--- config.mk ---
export PLATFORM = asap7
export DESIGN_NAME = rot_sched
export DESIGN_NICKNAME = d
export VERILOG_FILES = /design/src/rtl/rot_pkg.sv /design/src/rtl/shifter.sv /design/src/rtl/rot_sched.sv
export SDC_FILE = /design/constraint.sdc
export NUM_CORES = 1
export LEC_CHECK = 0
export BUFFER_PORTS_ARGS = -buffer_cell BUFx2_ASAP7_75t_R
export CAP_MARGIN = 20
export CORE_AREA = 0.8 0.8 7.4 7.6
export CORNER = BC
export DETAILED_ROUTE_END_ITERATION = 12
export DIE_AREA = 0 0 8.2 8.4
export PLACE_DENSITY = 0.72
export SETUP_SLACK_MARGIN = 5.0
export SLEW_MARGIN = 20
export SYNTH_ARGS = -nofsm -noshare
export SYNTH_HDL_FRONTEND = slang
export SYNTH_SLANG_ARGS = --single-unit
export TNS_END_PERCENT = 5
--- constraint.sdc ---
# times in ps, capacitances in fF
create_clock -name clk -period 570 [get_ports clk]
set_input_delay 114 -clock clk [delete_from_list [all_inputs] [get_ports clk]]
set_output_delay 114 -clock clk [all_outputs]
set_load 0.5 [all_outputs]
--- src/rtl/rot_pkg.sv ---
// Shared types and sizes for the rotate scheduler.
package rot_pkg;

  localparam int unsigned DATA_W       = 8;
  localparam int unsigned AMT_W        = 3;
  localparam int unsigned STEP_MAX_DEF = 3;

  typedef enum logic [1:0] {
    IDLE = 2'd0,
    ROT  = 2'd1,
    DONE = 2'd2
  } state_t;

endpackage

--- src/rtl/shifter.sv ---
// 8-bit right-rotator by 0..3 positions.
module shifter
  import rot_pkg::*;
(
  input  logic [DATA_W-1:0] in,
  input  logic [1:0]        shift,
  output logic [DATA_W-1:0] out
);

  always_comb begin
    out = in;
    case (shift)
      2'd1:    out = {in[0],   in[7:1]};
      2'd2:    out = {in[1:0], in[7:2]};
      2'd3:    out = {in[2:0], in[7:3]};
      default: out = in;
    endcase
  end

endmodule

--- src/rtl/rot_sched.sv ---
// Two-requester round-robin scheduler that right-rotates an operand in
// steps of at most STEP_MAX positions per cycle.
module rot_sched
  import rot_pkg::*;
#(
  parameter int unsigned STEP_MAX = STEP_MAX_DEF
) (
  input  logic              clk,
  input  logic              rst_n,
  input  logic              req0_valid,
  output logic              req0_ready,
  input  logic [DATA_W-1:0] req0_data,
  input  logic [AMT_W-1:0]  req0_amt,
  input  logic              req1_valid,
  output logic              req1_ready,
  input  logic [DATA_W-1:0] req1_data,
  input  logic [AMT_W-1:0]  req1_amt,
  output logic              res_valid,
  input  logic              res_ready,
  output logic [DATA_W-1:0] res_data,
  output logic              res_id,
  output logic              busy
);

  state_t              state_q, state_d;
  logic [DATA_W-1:0]   data_q, data_d, rot_out;
  logic [AMT_W-1:0]    rem_q, rem_d, amt_sel;
  logic                id_q, id_d, ptr_q, ptr_d;
  logic                res_valid_d, busy_d;
  logic                grant0, grant1;
  logic [1:0]          step;

  // ptr_q holds the id served last; the other requester wins a tie.
  always_comb begin
    grant0 = 1'b0;
    grant1 = 1'b0;
    if (rst_n && state_q == IDLE) begin
      if (req0_valid && req1_valid) begin
        grant0 = ptr_q;
        grant1 = !ptr_q;
      end else begin
        grant0 = req0_valid;
        grant1 = req1_valid;
      end
    end
  end

  assign req0_ready = grant0;
  assign req1_ready = grant1;
  assign amt_sel    = grant1 ? req1_amt : req0_amt;

  always_comb begin
    if (rem_q > AMT_W'(STEP_MAX)) step = 2'(STEP_MAX);
    else                          step = rem_q[1:0];
  end

  shifter u_shifter (
    .in    (data_q),
    .shift (step),
    .out   (rot_out)
  );

  always_comb begin
    state_d = state_q;
    data_d  = data_q;
    rem_d   = rem_q;
    id_d    = id_q;
    ptr_d   = ptr_q;
    case (state_q)
      IDLE: begin
        if (grant0 || grant1) begin
          data_d  = grant1 ? req1_data : req0_data;
          rem_d   = amt_sel;
          id_d    = grant1;
          ptr_d   = grant1;
          state_d = (amt_sel == '0) ? DONE : ROT;
        end
      end
      ROT: begin
        data_d = rot_out;
        rem_d  = rem_q - AMT_W'(step);
        if (rem_d == '0) state_d = DONE;
      end
      DONE: begin
        if (res_ready) state_d = IDLE;
      end
      default: state_d = IDLE;
    endcase
    res_valid_d = (state_d == DONE);
    busy_d      = (state_d != IDLE);
  end

  always_ff @(posedge clk) begin
    if (!rst_n) begin
      state_q   <= IDLE;
      data_q    <= '0;
      rem_q     <= '0;
      id_q      <= 1'b0;
      ptr_q     <= 1'b1;
      res_valid <= 1'b0;
      busy      <= 1'b0;
    end else begin
      state_q   <= state_d;
      data_q    <= data_d;
      rem_q     <= rem_d;
      id_q      <= id_d;
      ptr_q     <= ptr_d;
      res_valid <= res_valid_d;
      busy      <= busy_d;
    end
  end

  // Result registers double as the working registers; only DONE exposes them.
  assign res_data = data_q;
  assign res_id   = id_q;

endmodule

After elaboration in Yosys (flattened, before gate mapping)
Index checks and enable logic that the tools add are counted.
{ "word_totals": {"latch_bits": 0, "register_bits": 17, "romBits": 0, "output_inout_bits": 13, "memories": 0, "ram_bits": 0, "wordCells": 46, "input_bits": 27} }
{ "classes": {"n_reduce_logical": 12, "n_mux": 17, "n_bitwise": 0, "magnitude_cmp": 1, "n_eq_ne": 8, "n_addsub": 1, "n_div": 0, "mul": 0, "shift": 0} }
{ "ops": {"columns": ["op", "count"], "rows": [
  ["8-bit case mux with 3 select lines", 1],
  ["8-bit two-way mux", 2],
  ["8-bit case mux with 2 select lines", 1],
  ["2-bit two-way mux", 5],
  ["2-bit equality test (second input constant)", 4],
  ["3-bit logical NOT", 2],
  ["3-bit two-way mux", 2],
  ["2-bit case mux with 3 select lines", 1],
  ["3-bit case mux with 2 select lines", 1],
  ["2-bit by 1-bit equality test with 1-bit output (second input constant)", 2],
  ["1-bit two-way mux", 4],
  ["4-bit by 1-bit inequality test with 1-bit output (second input constant)", 1],
  ["2-bit AND reduction", 2],
  ["2-bit nonzero test", 2],
  ["3-bit by 2-bit > comparator with 1-bit output (second input constant)", 1],
  ["3-bit AND reduction", 1],
  ["3-bit by 2-bit subtractor with 3-bit output", 1],
  ["1-bit logical AND", 2],
  ["2-bit logical NOT", 1],
  ["2-bit by 1-bit inequality test with 1-bit output (second input constant)", 1],
  ["1-bit logical NOT", 1],
  ["1-bit logical OR", 1]
]} }

Depth between registers and ports, before layout
Gate-level depths: netlist of run 1.
{ "depth": {"word_depth": 9, "ltp_mapped": 8} }

Modules after synthesis
A second synthesis of run 1 with hierarchy kept.
{ "unflattened": {"cells_unflattened": 164, "area_unflattened_um2": 18.590} }
{ "by_module_without_submodules": {"columns": ["module", "seq_area_each_um2", "cells_per_inst", "instances", "area_each_um2"], "rows": [
  ["rot_sched", 4.666, 120, 1, 14.143],
  ["shifter", 0.000, 44, 1, 4.447]
]} }

Least setup slack after synthesis of run 1
No wires, ideal clock.
{ "synth_timing": {"kind": "input-to-output", "start": "in rst_n", "end": "out req1_ready", "t_required_ps": 456.0, "path_slack_ps": 282.9, "stages": 4, "t_arrival_ps": 173.1, "path_cell_list": "NAND3x2 AO211x2 INVx4 BUFx12f"} }
{ "synth_between": {"elab_chain_len": 2} }
{ "synth_lines": {"columns": ["item", "line", "rtl"], "rows": [
  ["start, declared", "rot_sched.sv:9", "input logic rst_n,"],
  ["1-bit logical AND", "rot_sched.sv:37", "if (rst_n && state_q == IDLE) begin"],
  ["1-bit two-way mux", "rot_sched.sv:37", null],
  ["end, declared", "rot_sched.sv:15", "output logic req1_ready,"]
]} }
No other way between the ends.

Worst setup path in the final report of run 1
Same ends and word-level chain as after synthesis.

==> results of run 1 <==
==> worst max-delay path by stage <==
stage	from	to
2_1_floorplan	rst_n	req1_ready
3_3_place_gp	rst_n	req1_ready
3_5_place_dp	rst_n	req1_ready
4_1_cts	rst_n	req1_ready
5_1_grt	rst_n	req1_ready
6_report	rst_n	req1_ready
==> power groups by stage <==
stage / sequential [mW] / combinational (mW) / clock (mW)
6_report: 0.0579 / 0.0480 / 0.0204
5_1_grt: 0.0584 / 0.0503 / 0.0218
4_1_cts: 0.0579 / 0.0480 / 0.0206
3_5_place_dp: 0.0595 / 0.0478 / 0
3_3_place_gp: 0.0595 / 0.0480 / 0
2_1_floorplan: 0.0559 / 0.0423 / 0
==> layout make-up <==
type | instances | area share, %
clock buffer | 3 | 1.08
inverter | 19 | 4.30
multi-input combinational | 97 | 50.5
sequential | 16 | 23.0
tap | 50 | 7.17
timing repair buffer | 39 | 14.0
==> synthesized netlist by cell type, drive strengths merged <==
master and number:
INV 19, DFFHQN 16, OA21 12, OA211 11, OR3 11, BUF 10, AND2 9, AO32 8
OAI21 8, AO21 7, NAND2 7, OR2 5, AND3 4, NOR2 3, AO221 2, AOI21 2
OR4 2, AO211 1, AO22 1, NAND3 1, OA222 1, OA22 1, XOR2 1
==> routing by layer <==
metal / vias up / wire length [microns] / global-route usage (%)
M1: 571 / - / -
M2: 728 / 119 / 13.0
M3: 91 / 155 / 12.2
M4: 32 / 35 / 1.98
M5: 0 / 22 / 2.70
M6: 0 / 0 / 0
M7: - / 0 / 0
==> state kept, by name, indices dropped and copies added (netlist names) <==
| name | flops |
|---|---|
| rem_q | 3 |
| res_data | 8 |
| busy | 1 |
| res_id | 1 |
| ptr_q | 1 |
| state_q | 1 |
| res_valid | 1 |
==> cell usage in the layout, fill, tap and decap left out, types with 5 or more instances in the layout <==
cell type	Yosys	final
BUFx2	8	42
INVx1	18	18
DFFHQNx1	16	16
OA21x2	12	12
OA211x2	11	11
OR3x1	11	11
AND2x2	9	9
OAI21x1	8	8
AO32x1	8	8
AO21x1	7	7
NAND2x1	7	7
OR2x2	5	5
==> worst max-delay path, delay by kind of cell <==
kind | cells | cell delay, ps
simple gates | 1 | 21
compound gates | 1 | 36
buf+inv | 3 | 58
==> kinds of logic after synthesis <==
group	count (synthesis)
and+or+nand+nor	42
xor gates and xnor gates	1
buffers and inverters	29
AOI/OAI and AO/OA	54
DFF	16
==> metrics by stage <==
stage          setup WS (ps)  cells  hold slack (ps)
2_1_floorplan            283    142             48.9
3_3_place_gp             223    221             49.8
3_5_place_dp             222    221             50.2
4_1_cts                  222    224             50.7
5_1_grt                  215    224             53.4
6_report                 220    224             51.3
==> Implementation_results.wiki, run 1 <==
{| class="wikitable"
! Metric !! Value
|-
| Final net count || 203
|-
| Final standard cell utilization of the core || a little under half
|-
| Fin crit period || 350 ps
|-
| Element type at the critical path end || primary output
|-
| Global Route Usage Sum || slightly above 6%
|-
| Part of the Yosys area used for sequential elements || 27.8%
|-
| Vias || 1422
|-
| Congestion Overflow GR || 0
|-
| End of the worst hold path || ptr_q
|-
| Launch instance of the worst min-delay path || ptr_q
|-
| Main combinational cell family by area after synthesis || compound AO/OA/AOI/OAI gates
|-
| Switching power || 0.0424 mW
|-
| Required @ worst endpoint || 456 ps
|-
| Detailed Place HPWL || 269 microns
|-
| Area added between synthesis and finish || 21.0%
|-
| CTS clk-pin slew, worst paths || about 21 ps
|-
| Worst EP arrival || 236 ps
|-
| Standard cell with the maximum stage delay on the critical path || AO211x2
|-
| Worst voltage drop across the vdd grid || 1300 uV
|-
| Flops & latches, synth || 16
|-
| Combined flip-flop and latch cell area || 4.67 sq um
|-
| Biggest fanout along the worst timing path || 14
|-
| Cell types with the largest area share after synthesis || DFFHQNx1, OA211x2, OA21x2
|-
| Complex-gate fraction of the synthesized area || between 30% and 40%
|-
| Remaining number of nets flagged by the antenna check after routing || 0
|-
| Detailed Route WL || 334 microns
|-
| Outcome || finished, final reports clean
|-
| GPL Wtd Cong || 0.502
|-
| Placed cell areas || 20.1 sq um
|-
| Initial standard-cell utilization of the core || 37.8%
|-
| Adder and majority gate portion of the synthesized area || 0%
|-
| CTS HTree Levels || 1
|-
| Number of buffers inserted to repair setup after CTS || 0
|-
| Final Hold Vio Count || 0
|-
| Final setup viols || 0
|-
| Placement Rows || 25
|-
| Number of cells traversed by the worst hold path || 2
|-
| Count of cell types in the netlist || 26
|-
| Num CTS Buffers || 3
|-
| Area occupied by multi-input gates || just over 10 sq um
|-
| Cell type with the highest occurrence count on the critical path || BUFx2
|-
| Total negative slack for setup checks || 0 ps
|-
| Hold-fix buffers, CTS || 0
|-
| TritonCTS clock tree || done
|-
| Cell type contributing the most total cell area after synthesis || DFFHQNx1
|-
| Worst setup path category || input port to primary output
|-
| Maximum number of pins on one net before global-route repair || 19
|-
| Fill cell count || between 200 and 300
|-
| 1st-pass router iterations || 3
|-
| Series of cell instances along the critical path || BUFx2 > NAND3x2 > AO211x2 > INVx4 > BUFx2
|-
| Top-Level Pins || 40
|-
| Internal power summed over all cells || 0.0839 mW
|-
| Max Cap Viol || 0
|-
| Synthesized area || 16.8 sq um
|-
| Top achievable clock speed || 2860 MHz
|-
| Worst Tran Pin Value || 65.2 ps
|-
| PostCTS Resize Cnt || 0
|-
| RSZ-0062 raised after global routing || no
|-
| Portion of total power attributed to the clock network || 16.2%
|-
| Area share of xor/xnor cells in the synthesized design || 0.955%
|-
| Seq pwr share || 45.9%
|-
| Layout Cell Area excl Fill || 20.3 sq um
|-
| Maximum clock path buffer count || 2
|-
| Layout cell share with drive strength beyond 1 || 48.9%
|-
| First-pass GRT wire length || ~540 microns
|-
| Stage delay of the slowest cell on the critical path || 36 ps
|-
| # port buffers || 39
|-
| Post-Syn Instances || 142
|-
| Static leakage || 12.3 nW
|-
| Wirelength per Cell || ~1.5 microns
|-
| Setup slack of the most critical reg-to-reg path || 363 ps
|-
| Relative slew slack || 79.6%
|-
| Synthesized area divided by synthesized cell count || 0.118 sq um
|-
| Number of DRC markers after the initial detailed-route iteration || 43
|-
| Total core area || around 44 sq um
|-
| Simple-gate share of the synthesized area || about a quarter
|-
| RR Endpoint || res_valid
|-
| Inserted Diodes || 0
|-
| Number of warnings reported in the yosys synthesis log || 1
|-
| Full die area || roughly 69 sq um
|-
| Element type at the critical path start || input port
|-
| Skew-Pair Late Insertion Delay || 32 ps
|-
| DRC || 0
|-
| Reg2reg start || res_valid
|-
| PnR Total Power || around 0.13 mW
|-
| Pins over their slew limit || 0
|-
| Combinational share of power || 38.0%
|-
| Via count of the first global-routing pass || roughly 1300
|-
| Height of the die || 8.40 microns
|-
| DIE WIDTH || 8.20 microns
|-
| CTS Sinks || 16
|-
| Top-area cell type share of the netlist area || 27.8%
|-
| Worst Reg-to-Reg Cells || 6
|-
| Class of the worst hold path || flop to flop
|-
| Fin Clk Skew || 2.04 ps
|-
| Fin crit share || approximately three fifths
|-
| Total power divided by cell area || between 6000 and 7000 nW/um^2
|-
| Net count of the mapped netlist || 169
|-
| Sw Ratio || 33.6%
|-
| Ratio of routed vias to standard cells || 6.35
|-
| Master cell of the clock root buffer || BUFx2
|}
No activity file was read; power rests on OpenSTA's default activity.
==> run 2: changes to the inputs <==
--- a/config.mk
+++ b/config.mk
@@ -5,12 +5,13 @@
 export SDC_FILE = /design/constraint.sdc
 export NUM_CORES = 1
 export LEC_CHECK = 0
+export ABC_AREA = 1
 export BUFFER_PORTS_ARGS = -buffer_cell BUFx2_ASAP7_75t_R
 export CAP_MARGIN = 20
-export CORE_AREA = 0.8 0.8 7.4 7.6
+export CORE_AREA = 0.8 0.8 8 8.2
 export CORNER = BC
 export DETAILED_ROUTE_END_ITERATION = 12
-export DIE_AREA = 0 0 8.2 8.4
+export DIE_AREA = 0 0 8.8 9
 export PLACE_DENSITY = 0.72
 export SETUP_SLACK_MARGIN = 5.0
 export SLEW_MARGIN = 20
==> constraint.sdc (replaced) <==
# times in ps, capacitances in fF
create_clock -name clk -period 360 [get_ports clk]
set_input_delay 72 -clock clk [delete_from_list [all_inputs] [get_ports clk]]
set_output_delay 72 -clock clk [all_outputs]
set_load 0.5 [all_outputs]
==> Implementation_results.wiki, run 2 <==
{| class="wikitable"
! Metric !! Value
|-
| Outcome || finished, final reports clean
|-
| Total negative slack for setup checks || 0 ps
|-
| Worst Tran Pin Value || 82.9 ps
|-
| Fill cell count || 314
|-
| CTS HTree Levels || 1
|-
| Count of cell types in the netlist || 26
|-
| Post-Syn Instances || 172
|-
| Total power divided by cell area || 9550 nW/um^2
|-
| Fin crit period || around 270 ps
|-
| Fin Clk Skew || approximately 1.6 ps
|-
| Worst setup path category || input port to primary output
|-
| Top FF cell, synth || DFFHQNx1
|-
| Layout cell share with drive strength beyond 1 || 29.8%
|-
| Worst voltage drop across the vdd grid || 2140 uV
|-
| Vias || approximately 1600
|-
| Final Hold Vio Count || 0
|-
| Skew-Pair Late Insertion Delay || roughly 32 ps
|-
| Commonest non-fill, non-tap cell in the layout || BUFx2
|-
| Number of warnings reported in the yosys synthesis log || 1
|-
| Full die area || 79.2 sq um
|-
| Max Cap Viol || 0
|-
| Part of the Yosys area used for sequential elements || 23.0%
|-
| Master cell of the clock root buffer || BUFx2
|-
| Synthesized area divided by synthesized cell count || 0.118 sq um
|-
| Cell type contributing the most total cell area after synthesis || DFFHQNx1
|-
| Element type at the critical path end || primary output
|-
| Fin crit share || 75.9%
|-
| Routed length on M4 || around 32 microns
|-
| Number of buffers inserted to repair setup after CTS || 0
|-
| End of the worst hold path || res_id
|-
| Cell type with the highest occurrence count on the critical path || BUFx2
|-
| Hold-fix buffers, CTS || 0
|-
| Congestion Overflow GR || 0
|-
| Maximum clock path buffer count || 2
|-
| Required @ worst endpoint || 288 ps
|-
| CTS clk-pin slew, worst paths || 20 ps
|-
| Pins over their slew limit || 0
|-
| Placed instance count || 256
|-
| RSZ-0062 raised after global routing || no
|-
| Worst EP arrival || 201 ps
|-
| Initial standard-cell utilization of the core || 38.7%
|-
| Uppermost signal routing layer after detailed routing || M5
|-
| Total core area || 52.4 sq um
|-
| Setup slack of the most critical reg-to-reg path || 114 ps
|-
| 1st-pass router iterations || 4
|-
| Top-Level Pins || 40
|-
| Commonest cells after routing, fill and taps aside || BUFx2, INVx1, NAND2x1
|-
| Worst slack on hold paths || 46.1 ps
|-
| Leading cell type by number of instances after synthesis || INVx1
|-
| Ratio of routed vias to standard cells || 6.15
|-
| Number of DRC markers after the initial detailed-route iteration || 25
|-
| Remaining number of nets flagged by the antenna check after routing || 0
|-
| Share of async-settable or async-resettable flops after synthesis || 0%
|-
| Detailed Route WL || ~380 microns
|-
| Flops & latches, synth || 16
|-
| Num CTS Buffers || 3
|-
| CTS Sinks || 16
|-
| Launch instance of the worst min-delay path || res_id
|-
| Fin cells || 259
|-
| Buffering stage count on the worst path with inverters included || 2
|-
| GPL Wtd Cong || 0.543
|-
| Final net count || 234
|-
| Placement Rows || 27
|-
| Via count of the first global-routing pass || 1626
|-
| Biggest fanout along the worst timing path || 12
|-
| Reg2reg start || res_valid
|-
| Number of flip-flops under the largest register name || 8
|-
| # port buffers || 39
|-
| Worst Reg-to-Reg Cells || 7
|-
| Stage delay of the slowest cell on the critical path || 41 ps
|-
| Inserted Diodes || 0
|-
| Series of cell instances along the critical path || BUFx2 > NAND3x2 > NOR2x2 > BUFx2
|-
| Cell types with the largest area share after synthesis || DFFHQNx1, OAI21x1, AOI21x1
|-
| Delay-heaviest family, CP || simple AND/OR/NAND/NOR gates
|-
| Height of the die || 9 microns
|-
| Detailed Place HPWL || 300 microns
|-
| TritonCTS clock tree || done
|-
| Top-area cell type share of the netlist area || 23.0%
|-
| M2 WL || 142 microns
|-
| First-pass GRT wire length || 649 microns
|-
| RR Endpoint || rem_q[2]
|-
| Maximum number of pins on one net before global-route repair || 17
|-
| PostCTS Resize Cnt || 0
|-
| Standard cell with the maximum stage delay on the critical path || NAND3x2
|-
| DIE WIDTH || 8.80 microns
|-
| Number of cells traversed by the worst hold path || 2
|-
| Top cells by count, synth || INVx1, NAND2x1, OAI21x1
|-
| Area added between synthesis and finish || 18.3%
|-
| DRC || 0
|-
| Top achievable clock speed || 3660 MHz
|-
| Final standard cell utilization of the core || between 40% and 50%
|-
| Static leakage || 12.6 nW
|-
| Global Route Usage Sum || around 6.4%
|-
| Final setup viols || 0
|-
| Relative slew slack || 74.1%
|-
| Net count of the mapped netlist || 199
|-
| Routed wire length on M3 || 190 microns
|-
| Synthesized area || 20.3 sq um
|-
| Element type at the critical path start || input port
|-
| Class of the worst hold path || flop to flop
|-
| Wirelength per Cell || 1.46 microns
|}
## run 2: cell count changes after synthesis, sizes merged, moves of 8 or more
cell   before  now
OR3        11    0
AND2        9    1
AOI21       2   17
OAI21       8   19
INV        19   28
NAND2       7   21
OA211      11    0
## run 2: kinds of logic (layout without fill, tap and decap cells)
family          count (synthesis)  after routing  synth area share (%)
buf+inv                        37             70                  11.0
simple gates                   48             48                  24.4
flops                          16             16                  23.0
compound gates                 71             71                  41.6
## run 2: worst min-delay path: cells and delay by family, from the launching register on
| family | cells | cell delay (ps) |
|---|---|---|
| AO/OA/AOI/OAI | 1 | 16 |
| buffers and inverters | 1 | 7 |
| flip-flops | 1 | 37 |
## run 2: power by group
part	switching [mW]	internal, mW	total [mW]
Combinational	0.0636	0.0430	0.107
Sequential	0.00892	0.0807	0.0896
Clock	0.0214	0.0114	0.0328
Total	0.0939	0.135	0.229
## run 2: through the flow
step	worst slack [ps]	area (sq um)	power (mW)
after floorplan	129	20.3	0.182
after global placement	87.9	23.8	0.199
after detailed placement	87.1	23.8	0.199
after CTS	87.0	24.0	0.230
after global routing	81.2	24.0	0.239
final	86.7	24.0	0.229
## run 2: layout make-up
type                       count  area (sq um)  share of cell area, %
clock buffer                   3         0.219                  0.912
sequential                    16          4.67                   19.5
tap                           54          1.57                   6.57
inverter                      28          1.30                   5.41
multi-input combinational    119          13.4                   55.8
timing repair buffer          39          2.84                   11.9
## run 2: worst max-delay path by stage
stage | depth (start not counted) | start | slack (ps) | end
2_1_floorplan | 9 | req0_valid | 129 | state_q[0]
3_3_place_gp | 4 | rst_n | 88 | req1_ready
3_5_place_dp | 4 | rst_n | 87 | req1_ready
4_1_cts | 4 | rst_n | 87 | req1_ready
5_1_grt | 4 | rst_n | 81 | req1_ready
6_report | 4 | rst_n | 87 | req1_ready
## run 2: routing by layer
metal / vias up / track usage (%)
M3: 83 / 14.1
M4: 22 / 2.30
M6: 0 / 0
M5: 0 / 1.62
M2: 836 / 12.9
M1: 653 / -
M7: - / 0
